## config.mk

```make
export PLATFORM = ihp-sg13g2
export DESIGN_NAME = instruction_fetch_unit
export DESIGN_NICKNAME = d
export VERILOG_FILES = /design/src/rtl/instruction_fetch_unit.sv
export SDC_FILE = /design/constraint.sdc
export NUM_CORES = 1
export LEC_CHECK = 0
export BUFFER_PORTS_ARGS = -buffer_cell sg13g2_buf_2
export CORE_ASPECT_RATIO = 0.8
export CORE_UTILIZATION = 48
export DETAILED_ROUTE_END_ITERATION = 7
export PLACE_DENSITY = 0.78
export SETUP_SLACK_MARGIN = 0.02
export SYNTH_ARGS = -nofsm -noshare
export SYNTH_HDL_FRONTEND = slang
export SYNTH_SLANG_ARGS = --single-unit
```

## constraint.sdc

```tcl
create_clock -name clk -period 6.9 [get_ports clk]
set_input_delay 0.69 -clock clk [delete_from_list [all_inputs] [get_ports clk]]
set_output_delay 0.69 -clock clk [all_outputs]
set_load 0.02 [all_outputs]
```

## src/rtl/instruction_fetch_unit.sv

```systemverilog
// rtl/instruction_fetch_unit.sv - single-outstanding instruction fetch with a one-entry output slot
// Branch redirects squash wrong-path fetches; a still-outstanding squashed request is drained in FLUSH.
module instruction_fetch_unit #(
  parameter logic [31:0] RESET_PC = 32'h0000_0000
) (
  input  logic        clk,
  input  logic        rst_n,
  output logic        imem_req,
  output logic [31:0] imem_addr,
  input  logic        imem_ready,
  input  logic [31:0] imem_rdata,
  output logic        instr_valid,
  output logic [31:0] instr_out,
  output logic [31:0] instr_pc,
  output logic [31:0] link_addr,
  input  logic        decode_ready,
  input  logic        branch_taken,
  input  logic [31:0] branch_pc,
  input  logic [23:0] branch_offset
);

  typedef enum logic [1:0] {IDLE, FETCH, FULL, FLUSH} state_e;

  state_e      state_q, state_d;
  logic [31:0] pc_q, pc_d;
  logic [31:0] squash_q, squash_d;
  logic [31:0] instr_out_q, instr_out_d;
  logic [31:0] instr_pc_q, instr_pc_d;
  logic        instr_valid_q, instr_valid_d;
  logic [31:0] branch_target;
  logic [31:0] req_addr;

  assign branch_target = branch_pc + 32'd8 + {{6{branch_offset[23]}}, branch_offset, 2'b00};
  assign req_addr      = (state_q == FLUSH) ? squash_q : pc_q;

  assign imem_req    = (state_q == FETCH) || (state_q == FLUSH);
  assign imem_addr   = {req_addr[31:2], 2'b00};
  assign instr_valid = instr_valid_q;
  assign instr_out   = instr_out_q;
  assign instr_pc    = instr_pc_q;
  assign link_addr   = instr_pc_q + 32'd4;

  always_comb begin
    state_d       = state_q;
    pc_d          = pc_q;
    squash_d      = squash_q;
    instr_out_d   = instr_out_q;
    instr_pc_d    = instr_pc_q;
    instr_valid_d = instr_valid_q;

    case (state_q)
      IDLE: state_d = FETCH;
      FETCH: begin
        if (imem_ready) begin
          instr_out_d   = imem_rdata;
          instr_pc_d    = pc_q;
          instr_valid_d = 1'b1;
          pc_d          = pc_q + 32'd4;
          state_d       = FULL;
        end
      end
      FULL: begin
        if (decode_ready) begin
          instr_valid_d = 1'b0;
          state_d       = FETCH;
        end
      end
      FLUSH: begin
        if (imem_ready) state_d = FETCH;
      end
      default: state_d = IDLE;
    endcase

    // Redirect overrides everything above; returned data in the same cycle is wrong-path.
    if (branch_taken) begin
      pc_d          = {branch_target[31:2], 2'b00};
      instr_valid_d = 1'b0;
      instr_out_d   = instr_out_q;
      instr_pc_d    = instr_pc_q;
      case (state_q)
        FETCH: begin
          if (imem_ready) begin
            state_d = FETCH;
          end else begin
            squash_d = pc_q;
            state_d  = FLUSH;
          end
        end
        FLUSH:   state_d = imem_ready ? FETCH : FLUSH;
        default: state_d = FETCH;
      endcase
    end
  end

  always_ff @(posedge clk or negedge rst_n) begin
    if (!rst_n) begin
      state_q       <= IDLE;
      pc_q          <= RESET_PC;
      squash_q      <= 32'h0;
      instr_out_q   <= 32'h0;
      instr_pc_q    <= 32'h0;
      instr_valid_q <= 1'b0;
    end else begin
      state_q       <= state_d;
      pc_q          <= pc_d;
      squash_q      <= squash_d;
      instr_out_q   <= instr_out_d;
      instr_pc_q    <= instr_pc_d;
      instr_valid_q <= instr_valid_d;
    end
  end

endmodule

```

## ihp-sg13g2_excerpts/config.mk

```make
# Excerpt of ihp-sg13g2/config.mk
# The design's config.mk overrides what is set with ?=.
export DONT_USE_CELLS += \
sg13g2_lgcp_1 \
sg13g2_sighold \
sg13g2_slgcp_1 \
sg13g2_dfrbp_2
export IO_PLACER_V ?= Metal2
export IO_PLACER_H ?= Metal3
export MIN_ROUTING_LAYER    ?= Metal2
export MAX_ROUTING_LAYER    ?= Metal5
```

## ihp-sg13g2_excerpts/tech.lef

```lef
# Excerpt of ihp-sg13g2/lef/sg13g2_tech.lef
LAYER Metal1
  TYPE ROUTING ;
  DIRECTION HORIZONTAL ;
  PITCH 0.42 ;
  WIDTH 0.16 ;
END Metal1
LAYER Metal2
  TYPE ROUTING ;
  DIRECTION VERTICAL ;
  PITCH 0.48 ;
  WIDTH 0.20 ;
END Metal2
LAYER Metal3
  TYPE ROUTING ;
  DIRECTION HORIZONTAL ;
  PITCH 0.42 ;
  WIDTH 0.20 ;
END Metal3
LAYER Metal4
  TYPE ROUTING ;
  DIRECTION VERTICAL ;
  PITCH 0.48 ;
  WIDTH 0.20 ;
END Metal4
LAYER Metal5
  TYPE ROUTING ;
  DIRECTION HORIZONTAL ;
  PITCH 0.42 ;
  WIDTH 0.20 ;
END Metal5
# Excerpt of ihp-sg13g2/lef/sg13g2_stdcell.lef
SITE CoreSite
  CLASS CORE ;
  SIZE 0.48 BY 3.78 ;
END CoreSite
```

## ihp-sg13g2_excerpts/setRC.tcl

```tcl
# Excerpt of ihp-sg13g2/setRC.tcl
# Resistance in kohm and capacitance in pF, per um of wire. Final timing uses extracted values instead.
set_layer_rc -layer Metal2 -resistance 2.53519E-03 -capacitance 1.69121E-04
set_layer_rc -layer Metal3 -resistance 1.54329E-03 -capacitance 1.82832E-04
set_layer_rc -layer Metal4 -resistance 6.31424E-04 -capacitance 1.66454E-04
set_layer_rc -layer Metal5 -resistance 6.84051E-04 -capacitance 8.57431E-05
set_wire_rc -signal -resistance 2.07259E-03 -capacitance 1.73072E-04
set_wire_rc -clock -resistance 2.48603E-03 -capacitance 1.44812E-04
```

## ihp-sg13g2_excerpts/cells.lib

```liberty
/* Parts of the Liberty data used for synthesis and timing (excerpt, values as in the source).
   Cells: for some kinds of gate, the type with the most instances after synthesis of the first run.
   Some cells of the worst setup path after synthesis of the first run are included. Some of that
   path's arcs have their delay table, with only the index points near the path's slews and loads.
   Other cells, attributes and tables are omitted. */
/* ihp-sg13g2/lib/sg13g2_stdcell_typ_1p20V_25C.lib */
library (sg13g2_stdcell_typ_1p20V_25C) {
  delay_model : table_lookup;
  capacitive_load_unit (1,pf);
  leakage_power_unit : "1pW";
  time_unit : "1ns";
  voltage_unit : "1V";
  input_threshold_pct_fall : 50;
  input_threshold_pct_rise : 50;
  nom_temperature : 25;
  nom_voltage : 1.2;
  output_threshold_pct_fall : 50;
  output_threshold_pct_rise : 50;
  slew_lower_threshold_pct_fall : 20;
  slew_lower_threshold_pct_rise : 20;
  slew_upper_threshold_pct_fall : 80;
  slew_upper_threshold_pct_rise : 80;
  operating_conditions (sg13g2_stdcell_typ_1p20V_25C) {
    process : 1;
    temperature : 25;
    voltage : 1.2;
  }
  lu_table_template (TIMING_DELAY_7x7ds1) {
    variable_1 : input_net_transition;
    variable_2 : total_output_net_capacitance;
  }
  cell (sg13g2_and3_2) {
    area : 12.7008;
    pin (X) {
      direction : "output";
      function : "(A*B*C)";
      timing () {
        related_pin : "C";
        timing_sense : positive_unate;
        timing_type : combinational;
        cell_rise (TIMING_DELAY_7x7ds1) {
          index_1 ("0.0186, 0.0966, 0.174");
          index_2 ("0.001, 0.0468");
          values ( \
            "0.125011, 0.213921", \
            "0.155033, 0.24422", \
            "0.177916, 0.268346" \
          );
        }
      }
    }
    pin (A) {
      direction : "input";
      capacitance : 0.00255446;
    }
    pin (B) {
      direction : "input";
      capacitance : 0.00252396;
    }
    pin (C) {
      direction : "input";
      capacitance : 0.00252784;
    }
  }
  cell (sg13g2_buf_1) {
    area : 7.2576;
    cell_leakage_power : 110.317;
    pin (X) {
      direction : "output";
      function : "A";
      timing () {
        related_pin : "A";
        timing_sense : positive_unate;
        timing_type : combinational;
        cell_rise (TIMING_DELAY_7x7ds1) {
          index_1 ("0.0186, 0.0966");
          index_2 ("0.001, 0.0234");
          values ( \
            "0.0497009, 0.115315", \
            "0.0829743, 0.149228" \
          );
        }
      }
    }
    pin (A) {
      direction : "input";
      capacitance : 0.00226339;
    }
  }
  cell (sg13g2_dfrbpq_1) {
    area : 48.9888;
    cell_leakage_power : 510.516;
    pin (Q) {
      direction : "output";
      function : "IQ";
      timing () {
        related_pin : "CLK";
        timing_sense : non_unate;
        timing_type : rising_edge;
        cell_rise (TIMING_DELAY_7x7ds1) {
          index_1 ("0.0186, 0.0966");
          index_2 ("0.001, 0.0234, 0.039");
          values ( \
            "0.156312, 0.221556, 0.264872", \
            "0.193883, 0.259702, 0.303134" \
          );
        }
      }
    }
    pin (CLK) {
      direction : "input";
      capacitance : 0.00276968;
    }
    pin (D) {
      direction : "input";
      capacitance : 0.00141962;
    }
    pin (RESET_B) {
      direction : "input";
      capacitance : 0.00508666;
    }
    ff (IQ,IQN) {
      clear : "RESET_B'";
      clocked_on : "CLK";
      next_state : "D";
    }
  }
  cell (sg13g2_mux2_1) {
    area : 18.144;
    cell_leakage_power : 246.339;
    pin (X) {
      direction : "output";
      function : "(!S*A0)+(S*A1)";
    }
    pin (A0) {
      direction : "input";
      capacitance : 0.00278055;
    }
    pin (A1) {
      direction : "input";
      capacitance : 0.00288461;
    }
    pin (S) {
      direction : "input";
      capacitance : 0.00505031;
    }
  }
  cell (sg13g2_nand2_1) {
    area : 7.2576;
    pin (Y) {
      direction : "output";
      function : "!(A*B)";
      timing () {
        related_pin : "B";
        timing_sense : negative_unate;
        timing_type : combinational;
        cell_fall (TIMING_DELAY_7x7ds1) {
          index_1 ("0.0186, 0.0966");
          index_2 ("0.001, 0.0234, 0.039");
          values ( \
            "0.0350609, 0.128175, 0.191859", \
            "0.0596944, 0.16506, 0.229528" \
          );
        }
      }
    }
    pin (A) {
      direction : "input";
      capacitance : 0.00288593;
    }
    pin (B) {
      direction : "input";
      capacitance : 0.00297812;
    }
  }
  cell (sg13g2_or2_1) {
    area : 9.072;
    pin (X) {
      direction : "output";
      function : "(A+B)";
      timing () {
        related_pin : "B";
        timing_sense : positive_unate;
        timing_type : combinational;
        cell_fall (TIMING_DELAY_7x7ds1) {
          index_1 ("0.0186, 0.0966, 0.174");
          index_2 ("0.001, 0.0234");
          values ( \
            "0.0860163, 0.150795", \
            "0.117977, 0.183621", \
            "0.140645, 0.207804" \
          );
        }
      }
    }
    pin (A) {
      direction : "input";
      capacitance : 0.00246875;
    }
    pin (B) {
      direction : "input";
      capacitance : 0.00229712;
    }
  }
  cell (sg13g2_xnor2_1) {
    area : 14.5152;
    pin (Y) {
      direction : "output";
      function : "!(A^B)";
      timing () {
        related_pin : "B";
        timing_sense : non_unate;
        timing_type : combinational;
        cell_rise (TIMING_DELAY_7x7ds1) {
          index_1 ("0.0186, 0.0966");
          index_2 ("0.001, 0.0234, 0.039");
          values ( \
            "0.04714, 0.18021, 0.270233", \
            "0.0754391, 0.216223, 0.306536" \
          );
        }
      }
    }
    pin (A) {
      direction : "input";
      capacitance : 0.00562179;
    }
    pin (B) {
      direction : "input";
      capacitance : 0.00508831;
    }
  }
}
```

The excerpt's cells in the synthesized netlist of the first run
{ "synth_cells_by_type": {"columns": ["cell", "n", "area_um2"], "rows": [
  ["dfrbpq_1", 125, 6123.6],
  ["mux2_1", 125, 2268.0],
  ["buf_1", 96, 696.7],
  ["xnor2_1", 88, 1277.3],
  ["nand2_1", 88, 638.7],
  ["or2_1", 12, 108.9],
  ["and3_2", 1, 12.7],
  ["types not in the excerpt (25)", 450, 4530.1],
  ["all cells", 985, 15656.0]
]} }

Cell delays on the worst setup path before layout of the first run
OpenSTA, ideal clock, no wires.
{ "synth_launch": {"path_type": "reg2out", "launch_clk_at_ns": 0.0000} }
{ "synth_path_arcs": {"columns": ["cell", "pins", "edges", "input_slew_ns", "fanout", "load_cap_pF", "arc_delay_ns", "out_arrival_ns"], "rows": [
  ["dfrbpq_1", "CLK->Q", "rise->rise", 0.0000, 6, 0.0372, 0.2508, 0.2508],
  ["nand3_1", "A->Y", "rise->fall", 0.1584, 2, 0.0088, 0.1392, 0.3900],
  ["nor3_2", "B->Y", "fall->rise", 0.1163, 4, 0.0140, 0.1530, 0.5430],
  ["and4_1", "D->X", "rise->rise", 0.1333, 3, 0.0109, 0.2143, 0.7574],
  ["and3_2", "C->X", "rise->rise", 0.0710, 3, 0.0109, 0.1644, 0.9218],
  ["and3_1", "C->X", "rise->rise", 0.0518, 1, 0.0023, 0.1197, 1.0415],
  ["buf_1", "A->X", "rise->rise", 0.0328, 4, 0.0140, 0.0938, 1.1353],
  ["and4_1", "D->X", "rise->rise", 0.0665, 2, 0.0078, 0.1821, 1.3174],
  ["and2_1", "B->X", "rise->rise", 0.0594, 3, 0.0109, 0.1176, 1.4350],
  ["nand2_1", "B->Y", "rise->fall", 0.0598, 2, 0.0108, 0.0917, 1.5268],
  ["nor3_2", "B->Y", "fall->rise", 0.0926, 6, 0.0208, 0.1783, 1.7050],
  ["nand4_1", "D->Y", "rise->fall", 0.1733, 2, 0.0073, 0.1790, 1.8840],
  ["or2_1", "B->X", "fall->fall", 0.1302, 1, 0.0051, 0.1399, 2.0239],
  ["xnor2_1", "B->Y", "fall->rise", 0.0366, 1, 0.0200, 0.1680, 2.1919]
]} }
{ "synth_path_end": {"arrival_time_ns": 2.1919, "t_required_ns": 6.2100, "setup_slack_ns": 4.0181} }

==> out/qor.csv, run 1 <==
stage,metric,value,unit
routing,routed length on Metal3,16900,um
power,switch share,0.270,
cells_and_area,# nets final,1300,
cts,CTS Sinks,125,
routing,DR pass1 iterations,6,
routing,drc violations,0,
cts,Clock Path Buffers,3,
sta,RSZ-0062 raised after global routing,no,
cts,worst skew pair latency,0.36,ns
floorplanning,die height,197,um
floorplanning,core box area,32000,um2
floorplanning,die width,237,um
logic_synthesis,Syn Inst Count,985,
routing,drt via density,6.12,
sta,Tightest Pin Transition,0.399,ns
cts,Post-CTS Resized,0,
global_route,first-pass GRT wire length,50200,um
cells_and_area,share of layout cells above drive strength 1,0.224,
logic_synthesis,synth unique cells,32,
routing,WL per Instance,27.4,um
routing,post-route ant nets,0,
logic_synthesis,cell taking the most area after synthesis,dfrbpq_1,
place,pre-CTS setup slack,3.84,ns
cells_and_area,P&R area growth vs syn,19.7,%
routing,WL Metal2,15600,um
logic_synthesis,Synth top area share,0.391,
global_route,Overflow after GRT,0,
power,leak pwr,969,nW
logic_synthesis,Main synth FF type,dfrbpq_1,
sta,skew final,0.00615,ns
floorplanning,# Taps,0,
setup_path,largest fanout on the critical path,6,
logic_synthesis,commonest cells in the netlist,"125 x dfrbpq_1, 125 x mux2_1, 96 x buf_1",
logic_synthesis,Mapped Area,15700,um2
sta,Final WS setup,3.43,ns
cts,Worst-path clk slew,0.02,ns
sta,final hold violations,0,
logic_synthesis,Synth Area per Inst,15.9,um2
status,status,finished with violations,
logic_synthesis,"Seq/Total Area, Yosys",0.391,
sta,Final Cycle Share,0.503,
sta,Final min period,3.47,ns
place,post-DP HPWL,26100,um
sta,max-fanout violation count,1,
setup_path,critical path arrival,2.78,ns
sta,endpoints failing setup,0,
cts,Root Buffer,buf_8,
worst_hold_path,hold crit path type,register to register,
logic_synthesis,Synth Register Bits,125,
sta,max_slew headroom,0.841,
power,Pint,2.42,mW
place,Port Buf Inserts,214,
floorplanning,FP Rows,42,
sta,Slew Limit Fails,0,
power,Switch Pwr,0.898,mW
place,GP Congestion,0.546,
status,failing checks,max-fanout violations,
cells_and_area,number of inserted diodes,0,
cts,CTS H-tree lvls,5,
setup_path,critical path class,register to primary output,
cts,# hold bufs at CTS,0,
power,Gate power share,0.268,
routing,total wire length,33100,um
global_route,vias in the first global route,7707,
setup_path,CP endpoint kind,primary output,
power,Pwr Total,3.32,mW
power,largest vdd supply drop,3.05,mV
sta,fmax,288,MHz
setup_path,Setup crit start kind,register,
global_route,total track usage,0.0894,
routing,vias,7388,
sta,total negative slack,0,ns
power,sequential power share,0.446,
sta,hold slack,0.295,ns
logic_synthesis,yosys warns,1,
global_route,initial antenna violation count,0,
flow_run,MaxCap Viol Count,0,
routing,Metal4 wire len,608,um
floorplanning,die area,46600,um2
floorplanning,# IOs,223,
place,Placed Instances,1156,
cells_and_area,Post-Layout Cell Count,1208,
global_route,pin count of the biggest net entering global routing,17,
logic_synthesis,Synth area leaders,"dfrbpq_1 39%, mux2_1 14%, xnor2_1 8.2%, buf_1 4.5%, xor2_1 4.4%",
cts,Post-CTS Setup Inserts,0,
cts,TritonCTS clock tree,built,
cells_and_area,Post-Route Utilization,0.585,
floorplanning,Starting Density,0.489,
setup_path,CP required,6.21,ns
cts,Num CTS Buffers,49,
power,clock power share,0.286,
power,PD cells,177,nW/um2
place,"Cell Area, Placed",17200,um2
cells_and_area,Finished Cell Area,18700,um2
routing,Iter 0 DRT Violations,350,
==> kinds of logic after synthesis <==
kind of cell              share of synthesized area
and+or+nand+nor                               0.184
AOI/OAI and AO/OA                            0.0953
xor gates and xnor gates                      0.125
muxes                                         0.145
DFF                                           0.391
buffers and inverters                        0.0588
other                                      0.000464
==> critical path, cell delays in order, from the launching register on <==
cell	delay, ns
dfrbpq_1	0.24
nand3_1	0.15
nor3_2	0.18
and4_1	0.24
and3_2	0.18
and3_1	0.19
and4_1	0.21
and2_1	0.13
nand2_1	0.11
nor3_2	0.24
nand4_1	0.21
or2_1	0.15
xnor2_1	0.09
buf_2	0.11
==> power by group through the flow <==
stage / combinational [mW] / clock (mW) / sequential (mW)
global route: 0.951 / 0.987 / 1.51
floorplan: 0.501 / 0 / 1.50
finish: 0.889 / 0.949 / 1.48
global placement: 0.874 / 0 / 1.47
detailed placement: 0.883 / 0 / 1.48
CTS: 0.896 / 0.954 / 1.48
==> cell type report <==
type,instances,area [um2]
fillers,1642,13300
multi-input cells,736,8610
flip-flops and latches,125,6120
repair buffers,267,2330
clock buffers,49,1500
inverters,22,120
tie cells,6,43.5
clock inverters,3,16.3
==> layout by cell type (no fill, tap or decap), types with 16 or more instances in the layout <==
| cell | netlist | routed |
|---|---|---|
| xnor2_1 | 88 | 88 |
| nor2_1 | 60 | 60 |
| a21oi_1 | 61 | 61 |
| and2_1 | 21 | 21 |
| xor2_1 | 47 | 47 |
| buf_16 | 0 | 16 |
| nand3_1 | 29 | 29 |
| nor3_1 | 21 | 21 |
| nand2b_1 | 18 | 18 |
| inv_1 | 22 | 25 |
| nand2_1 | 88 | 88 |
| dfrbpq_1 | 125 | 125 |
| buf_8 | 4 | 33 |
| mux2_1 | 125 | 125 |
| nand4_1 | 18 | 18 |
| buf_2 | 1 | 214 |
| buf_1 | 96 | 53 |
| o21ai_1 | 65 | 65 |
==> flip-flops by register name, indices dropped and copies added (netlist names) <==
| name | cells |
|---|---|
| state_q | 2 |
| pc_q | 30 |
| instr_pc | 30 |
| squash_q | 30 |
| instr_out | 32 |
| instr_valid | 1 |
==> layer usage <==
metal	vias to the layer above	global-route usage	part of all wire
Metal1	3889	-	-
Metal3	109	0.163	0.51
Metal5	-	0	0
Metal2	3390	0.196	0.47
Metal4	0	0.000643	0.018
==> worst paths after layout <==
path / cells past startpoint / end / slack, ns / startpoint
setup / recovery: 13 / link_addr[29] / 3.43 / instr_pc[4]
hold / removal: 2 / squash_q[28] / 0.30 / squash_q[28]
setup reg to reg: 11 / pc_q[28] / 4.41 / state_q[1]
hold reg to reg: 2 / squash_q[28] / 0.30 / squash_q[28]
max in group asynchronous: 6 / pc_q[20] / 5.20 / rst_n
min in group asynchronous: 1 / instr_out[20] / 0.56 / rst_n
Note: power is estimated with default switching activity, not from simulation.
==> inputs of run 2 (changes only) <==
==> constraint.sdc (replaced) <==
create_clock -name clk -period 3.3 [get_ports clk]
set_input_delay 0.33 -clock clk [delete_from_list [all_inputs] [get_ports clk]]
set_output_delay 0.33 -clock clk [all_outputs]
set_load 0.02 [all_outputs]
==> out/qor.csv, run 2 (synthesis gave the netlist of run 1 again) <==
stage,metric,value,unit
place,"Cell Area, Placed",17200,um2
worst_hold_path,hold_sp,imem_rdata[31],
floorplanning,core box area,32000,um2
cells_and_area,share of layout cells above drive strength 1,0.225,
sta,Final min period,2.94,ns
sta,fmax,340,MHz
setup_path,worst-path cell chain,nand3_1 > nor3_2 > and4_1 > and3_2 > and3_1 > and4_1 > and2_1 > nand2_1 > nor3_2 > buf_1 > nand4_1 > xnor2_1 > buf_2,
cells_and_area,"most common cell after layout, fill and taps aside",buf_2,
worst_hold_path,Worst Hold Depth,2,
sta,Final Cycle Share,0.890,
floorplanning,die width,237,um
floorplanning,# Taps,0,
flow_run,MaxCap Viol Count,0,
routing,DR pass1 iterations,4,
cts,# hold bufs at CTS,0,
power,leak pwr,963,nW
status,status,finished with violations,
setup_path,Crit path largest cell delay,0.23,ns
floorplanning,Starting Density,0.489,
setup_path,"setup slack, reg-to-reg",1.00,ns
sta,Tightest Pin Transition,0.416,ns
cells_and_area,Post-Route Utilization,0.587,
cells_and_area,P&R area growth vs syn,19.9,%
cts,worst skew pair latency,0.36,ns
setup_path,worst r2r src,state_q[1],
power,largest vdd supply drop,5.33,mV
setup_path,largest fanout on the critical path,6,
routing,post-route ant nets,0,
global_route,first-pass GRT wire length,50600,um
place,Port Buf Inserts,214,
routing,WL Metal2,15900,um
cells_and_area,Finished Cell Area,18800,um2
sta,max-fanout violation count,1,
cts,CTS H-tree lvls,5,
cts,Worst-path clk slew,0.02,ns
power,Pwr Total,6.96,mW
routing,Iter 0 DRT Violations,259,
cells_and_area,number of inserted diodes,0,
sta,skew final,0.00787,ns
floorplanning,FP Rows,42,
cells_and_area,highest-count cells in the layout ignoring fill and taps,"216 x buf_2, 125 x mux2_1, 125 x dfrbpq_1",
cts,Num CTS Buffers,49,
routing,Metal4 wire len,554,um
floorplanning,# IOs,223,
sta,RSZ-0062 raised after global routing,no,
global_route,total track usage,0.0905,
cts,Root Buffer,buf_8,
sta,total negative slack,0,ns
cts,Post-CTS Resized,0,
sta,final hold violations,0,
sta,max_slew headroom,0.834,
setup_path,critical path class,register to primary output,
global_route,Overflow after GRT,0,
global_route,initial antenna violation count,0,
routing,WL per Instance,27.3,um
setup_path,CP endpoint kind,primary output,
routing,routed length on Metal3,16700,um
setup_path,CP max stage cell,dfrbpq_1,
routing,drt via density,6.08,
global_route,vias in the first global route,7715,
routing,total wire length,33100,um
cells_and_area,# nets final,1304,
sta,Slew Limit Fails,0,
setup_path,Setup crit start kind,register,
worst_hold_path,Worst Hold End,instr_out[31],
status,failing checks,max-fanout violations,
cts,Clock Path Buffers,3,
cts,TritonCTS clock tree,built,
setup_path,critical path arrival,2.61,ns
global_route,pin count of the biggest net entering global routing,17,
setup_path,worst r2r path cells,13,
floorplanning,die height,197,um
place,post-DP HPWL,26200,um
worst_hold_path,hold crit path type,input pin to register,
sta,endpoints failing setup,0,
cells_and_area,Largest register FFs,32,
cts,CTS Sinks,125,
power,PD cells,371,nW/um2
setup_path,Crit Reg-Reg Endpoint,pc_q[28],
setup_path,CP required,2.97,ns
routing,drc violations,0,
place,GP Congestion,0.545,
sta,hold slack,0.156,ns
routing,vias,7364,
floorplanning,die area,46600,um2
run 2: what timing repair did:
action,in CTS,in global routing
hold endpoints to repair,0,0
setup buffers,0,1
endpoints found under the setup margin,0,1
run 2: worst max-delay path by stage:
stage	start	cells after the start	endpoint
2_1_floorplan	instr_pc[4]	13	link_addr[29]
3_3_place_gp	instr_pc[5]	13	link_addr[29]
3_5_place_dp	instr_pc[4]	13	link_addr[29]
4_1_cts	instr_pc[4]	13	link_addr[29]
5_1_grt	instr_pc[4]	13	link_addr[29]
6_report	instr_pc[4]	13	link_addr[31]
run 2: critical path: cells and delay by family (launching register included):
kind | cells | cell delay [ns]
and+or+nand+nor | 10 | 1.62
buffers and inverters | 2 | 0.27
DFF | 1 | 0.23
xor gates and xnor gates | 1 | 0.13
run 2: layer usage:
| metal | track usage | vias up | share of wire |
|---|---|---|---|
| Metal5 | 0 | - | 0.000091 |
| Metal4 | 0 | 2 | 0.017 |
| Metal3 | 0.162 | 80 | 0.50 |
| Metal2 | 0.202 | 3392 | 0.48 |
| Metal1 | - | 3890 | - |
run 2: layout make-up:
type,instances,area [um2]
Clock buffer,49,1500
Tie cell,6,43.5
Sequential cell,125,6120
Inverter,22,120
Fill cell,1669,13200
Timing Repair Buffer,271,2360
Multi-Input combinational cell,736,8610
Clock inverter,3,16.3
run 2: through the flow:
step / worst slack [ns] / std cells
3_3_place_gp: 0.667 / 1159
6_report: 0.363 / 1212
4_1_cts: 0.191 / 1211
5_1_grt: 0.102 / 1212
2_1_floorplan: 0.778 / 990
3_5_place_dp: 0.586 / 1159
run 2: report_power, final:
group | internal (mW) | switching [mW]
logic | 0.868 | 0.999
registers | 2.76 | 0.330
clock network | 1.44 | 0.561
==> inputs of run 3 (changes only) <==
--- a/config.mk
+++ b/config.mk
@@ -5,11 +5,13 @@
 export SDC_FILE = /design/constraint.sdc
 export NUM_CORES = 1
 export LEC_CHECK = 0
+export ABC_AREA = 1
+export ABC_CLOCK_PERIOD_IN_PS = 3300
 export BUFFER_PORTS_ARGS = -buffer_cell sg13g2_buf_2
 export CORE_ASPECT_RATIO = 0.8
 export CORE_UTILIZATION = 48
 export DETAILED_ROUTE_END_ITERATION = 7
-export PLACE_DENSITY = 0.78
+export PLACE_DENSITY = 0.8
 export SETUP_SLACK_MARGIN = 0.02
 export SYNTH_ARGS = -nofsm -noshare
 export SYNTH_HDL_FRONTEND = slang
==> out/qor.csv, run 3 <==
stage,metric,value,unit
sta,hold slack,0.108,ns
floorplanning,core box area,27600,um2
status,failing checks,max-fanout violations,
cells_and_area,Largest register FFs,32,
logic_synthesis,yosys warns,1,
floorplanning,# Taps,0,
logic_synthesis,Synth Register Bits,125,
routing,Iter 0 DRT Violations,275,
cells_and_area,number of inserted diodes,0,
worst_hold_path,hold_sp,decode_ready,
place,Port Buf Inserts,214,
cts,# hold bufs at CTS,0,
place,GP Congestion,0.538,
worst_hold_path,hold crit path type,input pin to register,
power,largest vdd supply drop,6.92,mV
cts,CTS H-tree lvls,5,
sta,Final WS setup,0.142,ns
cells_and_area,P&R area growth vs syn,28.9,%
flow_run,MaxCap Viol Count,0,
setup_path,CP endpoint kind,primary output,
sta,endpoints failing setup,0,
logic_synthesis,Syn Inst Count,924,
cells_and_area,# nets final,1340,
routing,drc violations,0,
place,Placed Instances,1171,
cells_and_area,fillcell total,1397,
sta,Tightest Pin Transition,0.238,ns
cts,Num CTS Buffers,49,
routing,drt via density,5.54,
logic_synthesis,Synth top area share,0.452,
floorplanning,Starting Density,0.491,
power,PD cells,421,nW/um2
cells_and_area,Post-Route Utilization,0.633,
cts,worst skew pair latency,0.36,ns
setup_path,CP max stage cell,dfrbpq_2,
status,status,finished with violations,
routing,WL Metal2,15600,um
routing,total wire length,31200,um
setup_path,largest fanout on the critical path,2,
logic_synthesis,most numerous cell in the Yosys netlist,nand2_1,
cts,Worst-path clk slew,0.02,ns
cells_and_area,Post-Layout Cell Count,1248,
logic_synthesis,Synth Area per Inst,14.7,um2
cells_and_area,share of layout cells above drive strength 1,0.266,
logic_synthesis,Synth area leaders,"dfrbpq_1 45%, nand2_1 7.1%, xnor2_1 7.0%, a21oi_1 5.9%, nor2_1 5.3%",
floorplanning,die height,185,um
sta,skew final,0.00850,ns
global_route,initial antenna violation count,0,
sta,Final Cycle Share,0.957,
logic_synthesis,commonest cells in the netlist,"132 x nand2_1, 125 x dfrbpq_1, 99 x nor2_1",
place,pre-CTS setup slack,-0.0855,ns
logic_synthesis,Mapped Area,13600,um2
logic_synthesis,cell taking the most area after synthesis,dfrbpq_1,
setup_path,worst setup path startpoint,instr_pc[2],
floorplanning,die area,41300,um2
global_route,first-pass GRT wire length,46400,um
floorplanning,# IOs,223,
setup_path,CP required,2.97,ns
setup_path,Setup crit start kind,register,
floorplanning,FP Rows,39,
setup_path,critical path class,register to primary output,
routing,routed length on Metal3,15200,um
routing,Metal4 wire len,430,um
sta,max-fanout violation count,1,
cts,CTS Sinks,125,
logic_synthesis,"Seq/Total Area, Yosys",0.452,
routing,DR pass1 iterations,4,
sta,Final min period,3.16,ns
sta,Slew Limit Fails,0,
global_route,pin count of the biggest net entering global routing,17,
routing,post-route ant nets,0,
cts,Root Buffer,buf_8,
setup_path,Crit path largest cell delay,0.19,ns
sta,fmax,317,MHz
logic_synthesis,Main synth FF type,dfrbpq_1,
logic_synthesis,synth unique cells,29,
setup_path,worst r2r src,pc_q[2],
cells_and_area,"most common cell after layout, fill and taps aside",buf_2,
floorplanning,die width,223,um
cts,Clock Path Buffers,3,
power,leak pwr,763,nW
cells_and_area,highest-count cells in the layout ignoring fill and taps,"215 x buf_2, 128 x nand2_1, 122 x dfrbpq_1",
sta,RSZ-0062 raised after global routing,yes,
routing,vias,6919,
global_route,Overflow after GRT,0,
setup_path,most frequent cell on the critical path,nand2_2,
sta,final hold violations,0,
routing,WL per Instance,25.0,um
place,"Cell Area, Placed",15700,um2
setup_path,critical path arrival,2.83,ns
place,post-DP HPWL,24800,um
global_route,total track usage,0.0970,
cts,TritonCTS clock tree,built,
sta,max_slew headroom,0.905,
cells_and_area,Finished Cell Area,17500,um2
global_route,vias in the first global route,7062,
## run 3: cell count changes after synthesis, sizes merged, moves of 23 or more
| cell | previous run | this run |
|---|---|---|
| mux2 | 125 | 32 |
| inv | 22 | 96 |
| nand2 | 88 | 150 |
| buf | 101 | 41 |
| nor2 | 60 | 118 |
| a21oi | 61 | 88 |
| xnor2 | 88 | 65 |
## run 3: path summary, 6_finish.rpt
check,endpoint,slack [ns],depth (start not counted)
worst max-delay path,link_addr[31],0.14,29
worst min-delay path,instr_valid,0.11,2
worst max register to register,pc_q[31],0.35,37
worst min register to register,squash_q[7],0.29,2
max in group asynchronous,instr_pc[13],2.21,5
min in group asynchronous,instr_pc[29],0.23,1
## run 3: cell type report
cell class	count	area, um2	area share
tie cells	6	43.5	0.00249
clock buffers	49	1500	0.0861
multi-input cells	661	6610	0.378
inverters	96	546	0.0313
repair buffers	308	2630	0.150
flip-flops and latches	125	6130	0.351
clock inverters	3	16.3	0.000935
## run 3: cell families (layout without fill, tap and decap cells)
group	Yosys count	in the layout	synth area share
multiplexers	32	32	0.0428
AND/OR/NAND/NOR	351	351	0.211
flip-flops	125	125	0.452
buffers and inverters	137	456	0.0631
AO/OA/AOI/OAI	178	178	0.123
XOR/XNOR	100	100	0.107
other	1	6	0.000535
## run 3: per-layer routing
layer / vias to the layer above / share of wire / track usage
Metal5: - / 0 / 0
Metal4: 0 / 0.014 / 0
Metal3: 83 / 0.49 / 0.171
Metal1: 3725 / - / -
Metal2: 3111 / 0.50 / 0.222
## run 3: worst max-delay path, delay by kind of cell, from the launching register on
family	cells	cell delay (ns)
and+or+nand+nor	27	2.03
DFF	1	0.19
buffers and inverters	1	0.13
xor gates and xnor gates	1	0.12
## run 3: power breakdown
part	switching, mW	internal [mW]
Sequential	0.288	2.88
Combinational	1.30	0.863
Clock	0.578	1.44
## run 3: metrics by stage
step,setup TNS [ns],power [mW]
floorplan,0,4.35
global placement,0,5.25
detailed placement,-0.126,5.30
CTS,0,7.36
global route,-0.208,7.67
finish,0,7.35
## run 3: repair_timing
action,CTS,global route
gates resized for setup,12,2
setup endpoints to repair,6,5
pin swaps,8,11
setup buffers,10,15
